--- config.mk ---
export PLATFORM = ihp-sg13g2
export DESIGN_NAME = tlul_host_bridge
export DESIGN_NICKNAME = d
export VERILOG_FILES = /design/src/rtl/tlul_host_bridge.sv
export SDC_FILE = /design/constraint.sdc
export NUM_CORES = 1
export LEC_CHECK = 0
export BUFFER_PORTS_ARGS = -buffer_cell sg13g2_buf_2
export CORE_ASPECT_RATIO = 1.75
export CORE_UTILIZATION = 40
export DETAILED_ROUTE_END_ITERATION = 6
export PLACE_DENSITY_LB_ADDON = 0.08
export SLEW_MARGIN = 30
export SYNTH_ARGS = -nofsm -noshare
export SYNTH_HDL_FRONTEND = slang
export SYNTH_SLANG_ARGS = --single-unit
--- constraint.sdc ---
create_clock -name clk_i -period 2.33 [get_ports clk_i]
set_clock_uncertainty 0.05 [all_clocks]
set_input_delay 0.3495 -clock clk_i [delete_from_list [all_inputs] [get_ports clk_i]]
set_output_delay 0.3495 -clock clk_i [all_outputs]
set_load 0.02 [all_outputs]
--- src/rtl/tlul_host_bridge.sv ---
// rtl/tlul_host_bridge.sv - TL-UL host bridge: req/gnt command port to single-outstanding TL-UL initiator
//
// Contents: tlul_pkg (TL-UL channel types), tlul_cmd_intg_gen (A-channel
// integrity generator), tlul_host_bridge (top).
//
// tlul_host_bridge ports:
//   clk_i, rst_ni          clock, synchronous active-low reset
//   req_i / gnt_o          command handshake, accepted when req_i & gnt_o
//   we_i, addr_i, wdata_i, be_i   command: write enable, byte address, data, byte enables
//   rvalid_o, rdata_o, err_o      one-cycle response pulse, read data (held), error
//   busy_o                 bridge not idle
//   tl_o / tl_i            TL-UL A channel + d_ready out, D channel + a_ready in
//
// Optional feature: define TLUL_HOST_BRIDGE_TIMEOUT_EN to enable the
// AReq/DWait timeout counter and the Drain state that swallows a late reply.

package tlul_pkg;
    localparam logic [2:0] PutFullData    = 3'h0;
    localparam logic [2:0] PutPartialData = 3'h1;
    localparam logic [2:0] Get            = 3'h4;
    localparam logic [2:0] AccessAck      = 3'h0;
    localparam logic [2:0] AccessAckData  = 3'h1;

    typedef struct packed {
        logic [6:0] cmd_intg;
        logic [6:0] data_intg;
    } tl_a_user_t;

    typedef struct packed {
        logic        a_valid;
        logic [2:0]  a_opcode;
        logic [2:0]  a_param;
        logic [1:0]  a_size;
        logic [7:0]  a_source;
        logic [31:0] a_address;
        logic [3:0]  a_mask;
        logic [31:0] a_data;
        tl_a_user_t  a_user;
        logic        d_ready;
    } tl_h2d_t;

    typedef struct packed {
        logic        d_valid;
        logic [2:0]  d_opcode;
        logic [2:0]  d_param;
        logic [1:0]  d_size;
        logic [7:0]  d_source;
        logic        d_sink;
        logic [31:0] d_data;
        logic [13:0] d_user;
        logic        d_error;
        logic        a_ready;
    } tl_d2h_t;
endpackage

// Folds the command and data fields into 7-bit interleaved parity words.
module tlul_cmd_intg_gen (
    input  logic [2:0]  opcode,
    input  logic [31:0] address,
    input  logic [3:0]  mask,
    input  logic [31:0] data,
    output logic [6:0]  cmd_intg,
    output logic [6:0]  data_intg
);
    logic [38:0] cmd_vec;
    assign cmd_vec = {opcode, mask, address};

    always_comb begin
        cmd_intg  = '0;
        data_intg = '0;
        for (int i = 0; i < 39; i++) begin
            cmd_intg[i % 7] = cmd_intg[i % 7] ^ cmd_vec[i];
        end
        for (int i = 0; i < 32; i++) begin
            data_intg[i % 7] = data_intg[i % 7] ^ data[i];
        end
    end
endmodule

module tlul_host_bridge
    import tlul_pkg::*;
#(
    parameter logic [7:0] SrcId = 8'h00
`ifdef TLUL_HOST_BRIDGE_TIMEOUT_EN
    , parameter int unsigned TimeoutCycles = 1024
`endif
) (
    input  logic        clk_i,
    input  logic        rst_ni,
    input  logic        req_i,
    output logic        gnt_o,
    input  logic        we_i,
    input  logic [31:0] addr_i,
    input  logic [31:0] wdata_i,
    input  logic [3:0]  be_i,
    output logic        rvalid_o,
    output logic [31:0] rdata_o,
    output logic        err_o,
    output logic        busy_o,
    output tl_h2d_t     tl_o,
    input  tl_d2h_t     tl_i
);
    typedef enum logic [2:0] {
        Idle,
        AReq,
        DWait,
        Resp
`ifdef TLUL_HOST_BRIDGE_TIMEOUT_EN
        , Drain
`endif
    } state_e;

    state_e      state_q, state_d;
    logic        we_q;
    logic [29:0] addr_q;
    logic [31:0] wdata_q;
    logic [3:0]  be_q;
    logic [31:0] rdata_q, rdata_d;
    logic        err_q, err_d;
    logic        load_resp;
    logic        accept;
    logic        misaligned;
    logic        rsp_err;
    logic [2:0]  a_opcode;
    logic [3:0]  a_mask;
    logic [31:0] a_data;
    logic [31:0] a_address;
    logic [6:0]  cmd_intg, data_intg;

`ifdef TLUL_HOST_BRIDGE_TIMEOUT_EN
    logic [15:0] cnt_q;
    logic        drain_q;
    logic        set_drain;
    logic        timeout_hit;
    assign timeout_hit = (cnt_q == 16'(TimeoutCycles - 1));
`endif

    logic unused_tl;
    assign unused_tl = ^{tl_i.d_param, tl_i.d_size, tl_i.d_sink, tl_i.d_user};

    assign gnt_o      = (state_q == Idle);
    assign accept     = req_i & gnt_o;
    assign misaligned = (addr_i[1:0] != 2'b00);
    assign rvalid_o   = (state_q == Resp);
    assign busy_o     = (state_q != Idle);
    assign rdata_o    = rdata_q;
    assign err_o      = err_q;

    assign a_opcode  = we_q ? ((be_q == 4'hF) ? PutFullData : PutPartialData) : Get;
    assign a_mask    = we_q ? be_q : 4'hF;
    assign a_data    = we_q ? wdata_q : 32'h0;
    assign a_address = {addr_q, 2'b00};

    // The reply opcode must match the request class: reads expect data back.
    assign rsp_err = tl_i.d_error
                   | (we_q ? (tl_i.d_opcode != AccessAck) : (tl_i.d_opcode != AccessAckData))
                   | (tl_i.d_source != SrcId);

    tlul_cmd_intg_gen u_intg (
        .opcode    (a_opcode),
        .address   (a_address),
        .mask      (a_mask),
        .data      (a_data),
        .cmd_intg  (cmd_intg),
        .data_intg (data_intg)
    );

    always_comb begin
        tl_o                  = '0;
        tl_o.a_valid          = (state_q == AReq);
        tl_o.a_opcode         = a_opcode;
        tl_o.a_size           = 2'd2;
        tl_o.a_source         = SrcId;
        tl_o.a_address        = a_address;
        tl_o.a_mask           = a_mask;
        tl_o.a_data           = a_data;
        tl_o.a_user.cmd_intg  = cmd_intg;
        tl_o.a_user.data_intg = data_intg;
`ifdef TLUL_HOST_BRIDGE_TIMEOUT_EN
        tl_o.d_ready          = (state_q == DWait) || (state_q == Drain);
`else
        tl_o.d_ready          = (state_q == DWait);
`endif
    end

    always_comb begin
        state_d   = state_q;
        load_resp = 1'b0;
        err_d     = 1'b0;
        rdata_d   = 32'h0;
`ifdef TLUL_HOST_BRIDGE_TIMEOUT_EN
        set_drain = 1'b0;
`endif
        case (state_q)
            Idle: begin
                if (req_i) begin
                    if (misaligned) begin
                        // Misaligned commands never reach the bus.
                        state_d   = Resp;
                        load_resp = 1'b1;
                        err_d     = 1'b1;
                    end else begin
                        state_d = AReq;
                    end
                end
            end
            AReq: begin
                if (tl_i.a_ready) begin
                    state_d = DWait;
`ifdef TLUL_HOST_BRIDGE_TIMEOUT_EN
                end else if (timeout_hit) begin
                    state_d   = Resp;
                    load_resp = 1'b1;
                    err_d     = 1'b1;
`endif
                end
            end
            DWait: begin
                if (tl_i.d_valid) begin
                    state_d   = Resp;
                    load_resp = 1'b1;
                    err_d     = rsp_err;
                    rdata_d   = (!we_q && !rsp_err) ? tl_i.d_data : 32'h0;
`ifdef TLUL_HOST_BRIDGE_TIMEOUT_EN
                end else if (timeout_hit) begin
                    // The request is already on the bus; its reply must be
                    // swallowed later so it is not mistaken for the next one.
                    state_d   = Resp;
                    load_resp = 1'b1;
                    err_d     = 1'b1;
                    set_drain = 1'b1;
`endif
                end
            end
            Resp: begin
`ifdef TLUL_HOST_BRIDGE_TIMEOUT_EN
                state_d = drain_q ? Drain : Idle;
`else
                state_d = Idle;
`endif
            end
`ifdef TLUL_HOST_BRIDGE_TIMEOUT_EN
            Drain: begin
                if (tl_i.d_valid) state_d = Idle;
            end
`endif
            default: state_d = Idle;
        endcase
    end

    always_ff @(posedge clk_i) begin
        if (!rst_ni) begin
            state_q <= Idle;
            we_q    <= 1'b0;
            addr_q  <= '0;
            wdata_q <= '0;
            be_q    <= '0;
            rdata_q <= '0;
            err_q   <= 1'b0;
        end else begin
            state_q <= state_d;
            if (accept) begin
                we_q    <= we_i;
                addr_q  <= addr_i[31:2];
                wdata_q <= wdata_i;
                be_q    <= be_i;
            end
            if (load_resp) begin
                rdata_q <= rdata_d;
                err_q   <= err_d;
            end
        end
    end

`ifdef TLUL_HOST_BRIDGE_TIMEOUT_EN
    always_ff @(posedge clk_i) begin
        if (!rst_ni) begin
            cnt_q   <= '0;
            drain_q <= 1'b0;
        end else begin
            if (accept) begin
                cnt_q <= '0;
            end else if ((state_q == AReq) || (state_q == DWait)) begin
                cnt_q <= cnt_q + 16'd1;
            end
            if (accept) begin
                drain_q <= 1'b0;
            end else if (set_drain) begin
                drain_q <= 1'b1;
            end else if ((state_q == Drain) && tl_i.d_valid) begin
                drain_q <= 1'b0;
            end
        end
    end
`endif

endmodule
[Yosys cells after proc, flatten, opt, wreduce, memory -nomap -nowiden]
Cells that the tools add are included.
Word-level totals
  register bits: 103
  latch bits: 0
  bits in writable memories: 0
  bits in read-only memories: 0
  input bits: 138
  output and inout bits: 136
  word-level logic and storage cells: 101
  memories: 0
Operators by class
  $add $sub $neg: 0
  multipliers: 0
  divide/modulo/power cells: 0
  magnitude comparators: 0
  equality and inequality tests: 8
  shift-type cells: 0
  multiplexer cells: 19
  bitwise operators: 58
  reduce and logical (&&, ||, !) cells: 9
Operators with widths (number)
  $mux 32: 4
  $xor 1x1->1: 55
  $mux 3: 4
  $pmux 3 s3: 1
  $reduce_bool 8->1: 1
  $eq 3x2->1 const B: 2
  $mux 1: 6
  $reduce_bool 3->1: 2
  $eq 4x4->1 const B: 1
  $mux 4: 1
  $ne 2x1->1 const B: 2
  $pmux 1 s2: 2
  $eq 3x1->1 const B: 1
  $logic_not 3->1: 1
  $ne 3x1->1 const B: 1
  $reduce_and 3->1: 1
  $logic_not 1->1: 2
  $mux 2: 1
  $ne 2x2->1 const B: 1
  $or 1x1->1: 2
  $reduce_bool 2->1: 1
  $and 1x1->1: 1
  $logic_and 1x1->1: 1

[Depth between registers and ports, before layout]
Gate-level depths: netlist of the first run.
  depth after elaboration: 9
  gate-level depth with buffers: 9
  depth with buffers taken out: 5

[Cells and area by module]
Synthesis of the first run repeated with hierarchy kept, for this count alone.
Second synthesis, totals
  cells, all modules: 589
  area total of the unflattened synthesis: 9618.1 um^2
Modules (own cells, without submodules)
  tlul_host_bridge: instances 1, cells each 532, area an instance 8790.8 um^2, sequential area each 4996.9 um^2
  tlul_cmd_intg_gen: instances 1, cells each 57, area an instance 827.4 um^2, sequential area each 0.0 um^2

[Worst setup path before layout of the first run]
No wires, ideal clock.
  path type: register -> output
  start: reg we_q
  end: out tl_o[13] in the netlist's numbering
  arrival time: 910 ps
  data required time: 1931 ps
  setup slack: 1020 ps
  stages on the path, launching flop included: 6
  path buffers: 2
  cells stage by stage: dfrbpq_1 -> buf_4 -> buf_1 -> nand2b_1 -> xnor2_1 -> xnor2_1
RTL lines
  from (decl): line 114  | logic we_q;
  from (signal assigned): line 263  | we_q <= we_i;
  to (decl): line 100  | output tl_h2d_t tl_o,

==> flow_metrics.py, run 1 <==
metrics = {
    "outcome": {
        "status": "finished with violations",
        "failed_checks": "fanout limit",
    },
    "timing": {
        "worstMarginPinSlew_ps": 344.7,
        "max_freq_ghz": 0.5733,
        "finalSetupTns_ps": 0,
        "hold_viol_final": 0,
        "finalMaxSlewViolations": 0,
        "rsz0062_at_grt": "no",
        "finalSetupViolations": 0,
        "fanout_violations": 1,
        "period_needed_ps": 1744,
        "maxSlewHeadroom": 0.8625,
        "period_share": 0.7486,
    },
    "yosys": {
        "seq_area_frac_synth": 0.5182,
        "ys_warn_count": 1,
        "syn-cell-area_um2": 9644,
        "synth.top_cell.area_share": 0.5182,
        "synth_top_cells_by_count": "dfrbpq_1, a21oi_1, nand2_1, nand3_1, xnor2_1",
        "synth_seq_cells": 102,
        "ys.flop_type": "dfrbpq_1",
        "syn_avg_cell_area_um2": 16.26,
        "synth.area.top_cells": "dfrbpq_1, xnor2_1, a21oi_1",
        "synth_top_area_cell": "dfrbpq_1",
        "synth_cell_types": 30,
        "synth_most_common_cell": "dfrbpq_1",
        "synth_cells": 593,
    },
    "critical_path": {
        "slowest_stage": "dfrbpq_1",
        "startpoint_type": "flop",
        "critPathCaptureType": "primary output",
        "reg2reg_to": "rdata_o[13]$_SDFFE_PN0P_",
        "critical_path_class": "reg -> out",
        "reg2reg_slack_ps": 750,
        "worstPathRequired_ps": 1930,
        "reg2reg_from": "state_q[1]$_SDFFE_PN0P_",
        "worstPathArrival_ps": 1340,
        "cpMostUsedCell": "xnor2_1",
        "worstPathMaxFanout": 8,
        "reg2regPathDepth": 6,
        "cpPeakStageDelay_ps": 310,
        "critPathBufInv": 2,
        "worstPathCellList": "buf_1, nand2b_1, xnor2_1, xnor2_1, buf_2",
        "crit_family": "flip-flops",
    },
    "global_route": {
        "grt_pass1_wl_um": 38070,
        "grt_remaining_overflow": 0,
        "grtUsagemetal3": 0.1540,
        "grt_pass1_vias": 5363,
        "busiest_layer": "Metal2",
        "use_metal4": 0,
        "antenna_found_initial": 0,
        "gr-usage-all-layers": 0.09310,
        "use_metal2": 0.2266,
        "grt_max_degree": 17,
    },
    "place": {
        "place_inst": 947,
        "dp_hpwl_um": 20940,
        "gp_congestion": 0.5885,
        "numPortBuffers": 237,
    },
    "hold_path": {
        "worst_hold_path.endpoint": "addr_q[19]$_SDFFE_PN0P_",
        "min_path_cells": 3,
        "min_from": "addr_i[21]",
        "hp-class": "in -> reg",
    },
    "cts": {
        "cts_tree": "done",
        "clock_latency_ps": 300,
        "clock-sinks": 102,
        "cts-htree-levels": 4,
        "hold_buffers": 0,
        "clk_pin_slew_ps": 30,
        "cts-root-buf": "buf_8",
        "cts_made_buffers": 17,
        "cts_setup_buffers": 0,
        "clock_path_buffers": 2,
        "cts_resized": 0,
    },
    "floorplan": {
        "die_y_um": 240.4,
        "dieWidth_um": 152.4,
        "tap_cells": 0,
        "io_pins": 274,
        "num_rows": 53,
        "core_um2": 23370,
        "die-area_um2": 36630,
        "start_util": 0.4127,
    },
    "job": {
        "maxCapViolations": 0,
    },
    "routing": {
        "vias": 4873,
        "drc": 0,
        "dr.first_iter.drc_count": 280,
        "first_pass_iters": 4,
        "ant_nets": 0,
        "wl_per_cell_um": 25.65,
        "viasPerCell": 5.003,
        "drt_wl_total_um": 24990,
    },
    "power_and_ir_drop": {
        "ir_worst_vdd_v": 0.007105,
        "switching_share": 0.2017,
        "p_sw_uw": 952.4,
        "combPwrFrac": 0.129,
        "intPower_mw": 3.769,
        "powerDensity_nw_per_um2": 353.7,
        "pwr-share-seq": 0.537,
        "p_clk_frac": 0.334,
        "power.leakage_nw": 691.9,
        "totalPowerFinal_mw": 4.722,
    },
    "final_layout": {
        "fin_nets": 1104,
        "drive_gt1_frac": 0.2721,
        "synthToLayoutAreaGrowth_pct": 38.44,
        "utilization": 0.5713,
        "diodes": 0,
        "fin_cells": 974,
    },
}
## power groups by stage
stage | Sequential, mW | Clock, mW | Combinational, mW
after detailed placement | 2.56 | 0 | 0.609
after global placement | 2.55 | 0 | 0.600
final | 2.53 | 1.58 | 0.611
after global routing | 2.54 | 1.68 | 0.676
after floorplan | 2.56 | 0 | 0.359
after CTS | 2.53 | 1.61 | 0.613
## tightest hold or removal path, cell delays in order
cell and delay [ps]:
buf_2 60, nand3_1 30, a21oi_1 50
## per-layer routing
| metal | vias to the layer above | routed length, um |
|---|---|---|
| Metal4 | 0 | 194 |
| Metal3 | 38 | 12030 |
| Metal2 | 2181 | 12760 |
| Metal5 | - | 0 |
| Metal1 | 2654 | - |
## layout make-up
type | count | area [um^2]
inverter | 36 | 208.7
multi-input combinational | 392 | 3881
fill | 1333 | 10020
clock buffer | 17 | 749.3
timing repair buffer | 299 | 2604
clock inverter | 10 | 54.43
tie | 118 | 856.4
sequential | 102 | 4997
## per-stage QoR
step / setup slack [ps] / instance area, um^2 / hold slack [ps]
after global routing: 421.9 / 13350 / 152.9
final: 585.7 / 13350 / 175.8
after floorplan: 1020 / 10490 / 235.6
after detailed placement: 597.2 / 12550 / 256.6
after global placement: 599.5 / 12550 / 255.8
after CTS: 508.6 / 13350 / 149.9
## how the worst max path moves through the flow
stage,depth (start not counted),end,start,slack [ps]
floorplan,5,tl_o[13],we_q$_SDFFE_PN0P_,1020
global placement,7,rdata_o[17]$_SDFFE_PN0P_,tl_i[52],600
detailed placement,7,rdata_o[15]$_SDFFE_PN0P_,tl_i[51],600
CTS,5,tl_o[14],we_q$_SDFFE_PN0P_,510
global route,5,tl_o[8],we_q$_SDFFE_PN0P_,420
finish,5,tl_o[14],we_q$_SDFFE_PN0P_,590
## flip-flops by register name, indices dropped and copies added, names as in the netlist
signal,cells
be_q,4
err_o,1
rdata_o,32
addr_q,30
wdata_q,32
we_q,1
state_q,2
## layout by cell type (no fill, tap or decap), drive strengths merged
cell type | synthesis | routed
a21o | 32 | 32
a21oi | 71 | 71
and2 | 34 | 34
buf | 61 | 316
dfrbpq | 102 | 102
inv | 36 | 46
nand2 | 71 | 71
nand2b | 6 | 6
nand3 | 68 | 68
nand3b | 1 | 1
nand4 | 1 | 1
nor2 | 12 | 12
nor2b | 1 | 1
nor3 | 33 | 33
nor4 | 4 | 4
o21ai | 1 | 1
or2 | 1 | 1
or4 | 1 | 1
tiehi | 1 | 103
tielo | 1 | 15
xnor2 | 51 | 51
xor2 | 4 | 4
## cell families after synthesis
family,Yosys count,synth area share
other,2,0.001505
AO/OA/AOI/OAI,104,0.1099
flip-flops,102,0.5182
XOR/XNOR,55,0.08278
AND/OR/NAND/NOR,233,0.2098
buffers and inverters,97,0.07789
Power figures use the tool's default switching activity.
==> run 2, diff against run 1 <==
Settings changed: ABC_AREA set to 1.
Clock period 2.33 ns to 1.7 ns, I/O delays scaled along.
==> run 2 against run 1 <==
Net effect:
- the run still ends with fanout limit unresolved
- synthesized cell count increased by 14%
- final cell count increased by 11%
- clock power increased by 37%
- via count increased by 6.4%
- synthesized area increased by 6.8%
- power increased by 58%
- worst hold slack got worse by 100 ps
- largest power group unchanged
- highest routed layer unchanged
==> flow_metrics.py, run 2 <==
metrics = {
    "outcome": {
        "status": "finished with violations",
        "failed_checks": "fanout limit",
    },
    "yosys": {
        "syn-cell-area_um2": 10300,
        "synth.area.top_cells": "dfrbpq_1, a21oi_1, o21ai_1",
        "synth_top_area_cell": "dfrbpq_1",
        "seq_area_frac_synth": 0.4849,
        "syn_avg_cell_area_um2": 15.24,
        "ys.flop_type": "dfrbpq_1",
        "synth_cell_types": 24,
        "ys_warn_count": 1,
        "synth_cells": 676,
        "synth_top_cells_by_count": "a21oi_1, inv_1, dfrbpq_1, o21ai_1, nand2_1",
        "synth_most_common_cell": "a21oi_1",
        "synth_seq_cells": 102,
        "synth.top_cell.area_share": 0.4849,
    },
    "timing": {
        "hold_ws_ps": 71.03,
        "period_share": 0.9235,
        "fanout_violations": 1,
        "rsz0062_at_grt": "no",
        "worstMarginPinSlew_ps": 253.1,
        "period_needed_ps": 1570,
        "maxSlewHeadroom": 0.8991,
        "hold_viol_final": 0,
        "finalSetupTns_ps": 0,
        "finalMaxSlewViolations": 0,
        "finalSetupViolations": 0,
        "max_freq_ghz": 0.6370,
    },
    "final_layout": {
        "layout_commonest_cell": "buf_2",
        "multi_input_area_um2": 3805,
        "regArea_um2": 4999,
        "n_fill_cell": 1537,
        "synthToLayoutAreaGrowth_pct": 35.45,
        "drive_gt1_frac": 0.2553,
        "fin_nets": 1211,
        "layout_common_cells": "buf_2, inv_1, a21oi_1, tiehi, dfrbpq_1",
        "fin_cells": 1081,
        "diodes": 0,
    },
    "critical_path": {
        "worstPathRequired_ps": 1390,
        "worstPathArrival_ps": 1260,
        "slowest_stage": "dfrbpq_2",
        "critPathCaptureType": "primary output",
        "worstPathCellList": "buf_1, nand2_1, o21ai_1, xnor2_1, xnor2_1, buf_2",
        "cpMostUsedCell": "xnor2_1",
        "critical_path_class": "reg -> out",
        "cpPeakStageDelay_ps": 230,
        "worstPathMaxFanout": 7,
        "startpoint_type": "flop",
    },
    "power_and_ir_drop": {
        "switching_share": 0.2437,
        "combPwrFrac": 0.209,
        "p_clk_frac": 0.289,
        "power.leakage_nw": 755.4,
        "pwr-share-seq": 0.502,
        "ir_worst_vdd_v": 0.005891,
        "p_sw_mw": 1.823,
        "powerDensity_nw_per_um2": 536.0,
        "totalPowerFinal_mw": 7.481,
        "intPower_mw": 5.657,
    },
    "cts": {
        "cts_made_buffers": 17,
        "clk_pin_slew_ps": 30,
        "clock_path_buffers": 2,
        "cts-root-buf": "buf_8",
        "cts_tree": "done",
        "cts-htree-levels": 4,
        "clock_latency_ps": 290,
        "clock-sinks": 102,
    },
    "global_route": {
        "grt_pass1_wl_um": 38040,
        "grt_pass1_vias": 5555,
        "antenna_found_initial": 0,
        "use_metal4": 0,
        "busiest_layer": "Metal2",
        "grt_max_degree": 17,
        "gr-usage-all-layers": 0.08784,
        "grt_remaining_overflow": 0,
        "use_metal2": 0.2043,
        "grtUsagemetal3": 0.1512,
    },
    "floorplan": {
        "core_um2": 25150,
        "io_pins": 274,
        "num_rows": 55,
        "start_util": 0.4097,
        "die-area_um2": 38660,
        "die_y_um": 247.3,
        "dieWidth_um": 156.3,
        "tap_cells": 0,
    },
    "place": {
        "place_inst": 1052,
        "gp_congestion": 0.5793,
        "dp_hpwl_um": 21410,
        "numPortBuffers": 237,
    },
    "routing": {
        "ant_nets": 0,
        "drc": 0,
        "wl_per_cell_um": 23.49,
        "first_pass_iters": 4,
        "drt_wl_total_um": 25390,
        "viasPerCell": 4.796,
        "dr.first_iter.drc_count": 228,
        "vias": 5184,
    },
    "job": {
        "maxCapViolations": 0,
    },
    "hold_path": {
        "hp-class": "in -> reg",
    },
}
-- run 2: cell count changes after synthesis, moves of 14 or more --
| cell | before | now |
|---|---|---|
| o21ai_1 | 1 | 78 |
| inv_1 | 33 | 103 |
| and2_1 | 34 | 0 |
| a21oi_1 | 71 | 104 |
| a21o_1 | 32 | 0 |
| nand4_1 | 1 | 32 |
| nor2b_1 | 1 | 32 |
| nor3_1 | 33 | 2 |
| nand3_1 | 68 | 41 |
| nand2_1 | 70 | 48 |
| buf_1 | 45 | 25 |
| buf_8 | 3 | 21 |
| xnor2_1 | 51 | 37 |
-- run 2: final cells by class --
type	count	area share
multi-input combinational	398	0.2726
timing repair buffer	329	0.2070
tie	118	0.06136
clock buffer	17	0.05369
inverter	107	0.04329
clock inverter	10	0.003900
sequential	102	0.3582
-- run 2: cell families (layout without fill, tap and decap cells) --
logic type      count (synthesis)  after routing  share of synthesized area
compound gates                185            185                     0.1634
xor+xnor                       41             41                    0.05776
buf+inv                       174            463                     0.1449
flops                         102            102                     0.4849
other cells                     2            118                   0.001409
simple gates                  172            172                     0.1476
-- run 2: power by group through the flow --
stage / Clock (mW) / Sequential (mW) / Combinational [mW]
2_1_floorplan: 0 / 3.81 / 1.01
3_3_place_gp: 0 / 3.79 / 1.55
3_5_place_dp: 0 / 3.79 / 1.56
4_1_cts: 2.22 / 3.76 / 1.56
5_1_grt: 2.30 / 3.79 / 1.72
6_report: 2.16 / 3.76 / 1.56
-- run 2: routing by layer --
layer / wire [um] / part of all wire / up-vias
Metal1: - / - / 2953
Metal2: 12710 / 0.50 / 2190
Metal3: 12460 / 0.49 / 41
Metal4: 215 / 0.0085 / 0
Metal5: 0 / 0 / -
-- run 2: worst max-delay path: cells and delay by family, from the launching register on --
kind / cells / cell delay, ps
AO/OA/AOI/OAI: 1 / 150
XOR/XNOR: 2 / 240
buffers and inverters: 2 / 260
flip-flops: 1 / 230
AND/OR/NAND/NOR: 1 / 90
-- run 2: worst paths after layout --
check                            from                        to  slack [ps]  cells past startpoint
max reg2reg   state_q[1]$_SDFFE_PN0P_  wdata_q[15]$_SDFFE_PN0P_         410                      8
max                 we_q$_SDFFE_PN0P_                   tl_o[3]         130                      6
min                        addr_i[21]   addr_q[19]$_SDFFE_PN0P_          70                      3
min reg2reg  wdata_q[21]$_SDFFE_PN0P_  wdata_q[21]$_SDFFE_PN0P_         250                      2
-- run 2: per-stage QoR --
| step | util | area, um^2 | setup WS [ps] |
|---|---|---|---|
| floorplan | - | 11150 | 516.0 |
| global placement | 0.5214 | 13110 | 272.4 |
| detailed placement | 0.5214 | 13110 | 260.7 |
| CTS | 0.5536 | 13920 | 10.52 |
| global route | 0.5550 | 13960 | 5.626 |
| finish | 0.5550 | 13960 | 130.0 |
-- run 2: what timing repair did --
action	4_1_cts	5_1_grt
setup endpoints to repair	3	4
pin swaps	0	1
hold buffers	0	0
setup buffers	0	2
endpoints found under the hold margin	0	0
resized for setup	2	5
==> run 3, diff against run 2 <==
Settings changed: CTS_BUF_LIST set to sg13g2_buf_8.
==> run 3 against run 2 <==
Net effect:
- the flow still finishes with violations (fanout limit)
- final cell count barely moved
- flip-flop and latch count did not move
- maximum frequency rose by 0.85%
- global-route usage barely moved
- first-iteration DRC count fell by 6.1%
- sequential power barely moved
- routed wire length fell by 0.32%
- sequential share of layout area rose by 0.95 points
- via count fell by 0.48%
- critical path depth rose by 1
- non-clock buffer count rose by 1
- die area did not move
- largest power group unchanged
==> flow_metrics.py, run 3 (synthesis gave the netlist of run 2 again) <==
metrics = {
    "routing": {
        "first_pass_iters": 4,
        "dr.first_iter.drc_count": 214,
        "vias": 5159,
        "ant_nets": 0,
        "wl_per_cell_um": 23.39,
        "viasPerCell": 4.768,
        "drt_wl_total_um": 25310,
        "drc": 0,
    },
    "final_layout": {
        "fin_area_um2": 13600,
        "drive_gt1_frac": 0.2523,
        "n_fill_cell": 1563,
        "synthToLayoutAreaGrowth_pct": 31.96,
        "layout_common_cells": "buf_2, inv_1, a21oi_1, tiehi, dfrbpq_1",
        "fin_nets": 1212,
        "diodes": 0,
        "layout_commonest_cell": "buf_2",
    },
    "cts": {
        "hold_buffers": 0,
        "cts-htree-levels": 4,
        "clock_path_buffers": 2,
        "clock-sinks": 102,
        "cts_tree": "done",
        "cts_made_buffers": 17,
        "clock_latency_ps": 230,
        "clk_pin_slew_ps": 30,
        "cts-root-buf": "buf_8",
    },
    "critical_path": {
        "cpMostUsedCell": "xnor2_1",
        "critical_path_class": "reg -> out",
        "worstPathRequired_ps": 1390,
        "startpoint_type": "flop",
        "worstPathMaxFanout": 8,
        "cpPeakStageDelay_ps": 220,
        "critPathBufInv": 3,
        "worstPathArrival_ps": 1250,
        "crit_family": "buffers and inverters",
        "critPathCaptureType": "primary output",
        "slowest_stage": "dfrbpq_2",
        "worstPathCellList": "buf_4, buf_1, nand3_1, o21ai_1, xnor2_1, xnor2_1, buf_2",
    },
    "floorplan": {
        "dieWidth_um": 156.3,
        "tap_cells": 0,
        "num_rows": 55,
        "die_y_um": 247.3,
        "start_util": 0.4097,
        "core_um2": 25150,
        "die-area_um2": 38660,
        "io_pins": 274,
    },
    "power_and_ir_drop": {
        "ir_worst_vdd_v": 0.005971,
        "power.leakage_nw": 766.3,
        "powerDensity_nw_per_um2": 491.0,
    },
    "place": {
        "dp_hpwl_um": 21410,
        "numPortBuffers": 237,
        "placed_area_um2": 13110,
        "gp_congestion": 0.5793,
    },
    "timing": {
        "hold_viol_final": 0,
        "maxSlewHeadroom": 0.8991,
        "finalSetupViolations": 0,
        "finalMaxSlewViolations": 0,
        "period_share": 0.9157,
        "max_freq_ghz": 0.6424,
        "period_needed_ps": 1557,
        "fanout_violations": 1,
        "worstMarginPinSlew_ps": 253.1,
        "finalSetupTns_ps": 0,
        "rsz0062_at_grt": "no",
    },
    "global_route": {
        "grt_pass1_wl_um": 37990,
        "gr-usage-all-layers": 0.08789,
        "antenna_found_initial": 0,
        "grt_remaining_overflow": 0,
        "grt_max_degree": 17,
        "grt_pass1_vias": 5556,
    },
    "job": {
        "maxCapViolations": 0,
    },
    "outcome": {
        "failed_checks": "fanout limit",
        "status": "finished with violations",
    },
    "hold_path": {
        "hp-class": "in -> reg",
    },
}
[run 3: cell types whose count changed in the layout (fill, tap and decap cells not counted), sizes merged]
cell	previous run	this run
buf	346	347
[run 3: per-stage QoR]
step,std cells,util,setup WS [ps],power [mW],hold slack (ps)
floorplan,792,-,516.0,4.813,228.4
global placement,1052,0.5214,272.4,5.338,242.1
detailed placement,1052,0.5214,260.7,5.344,244.3
CTS,1079,0.5395,58.67,6.735,111.7
global route,1082,0.5407,12.85,7.003,99.32
finish,1082,0.5407,143.3,6.677,131.4
[run 3: cell type report]
class	instances	area (um^2)	share of cell area
repair buffers	330	2883	0.2120
flip-flops and latches	102	4999	0.3676
clock inverters	10	54.43	0.004003
inverters	107	604.2	0.04444
clock buffers	17	401.0	0.02949
tie cells	118	856.4	0.06298
multi-input cells	398	3799	0.2794
[run 3: final timing paths]
| check | slack, ps | endpoint | cells past startpoint | startpoint |
|---|---|---|---|---|
| max | 140 | tl_o[4] | 7 | we_q$_SDFFE_PN0P_ |
| min | 130 | addr_q[19]$_SDFFE_PN0P_ | 3 | addr_i[21] |
| max reg2reg | 410 | wdata_q[19]$_SDFFE_PN0P_ | 8 | state_q[1]$_SDFFE_PN0P_ |
| min reg2reg | 250 | wdata_q[23]$_SDFFE_PN0P_ | 2 | wdata_q[23]$_SDFFE_PN0P_ |
[run 3: worst reg2reg max path: stages (launching register included)]
cell      delay [ps]
dfrbpq_1         210
nor2_2           120
inv_2             50
nor2_2            60
buf_4            150
buf_1            160
buf_1            200
o21ai_1           90
a21oi_1           70
[run 3: layer usage]
metal	routed length (um)	global-route usage	up-vias	share of wire
Metal1	-	-	2956	-
Metal2	12670	0.2037	2170	0.50
Metal3	12460	0.1519	33	0.49
Metal4	176	0	0	0.0070
Metal5	0	0	-	0
[run 3: power breakdown]
part / switching (mW) / internal [mW]
clock: 0.623 / 0.748
sequential: 0.142 / 3.61
combinational: 0.939 / 0.616
total: 1.70 / 4.97
[run 3: repair_timing]
item	in CTS	in global routing
setup endpoints to repair	1	2
pin swaps	0	1
gates resized for setup	1	2
endpoints found under the hold margin	0	0
setup buffers	0	3
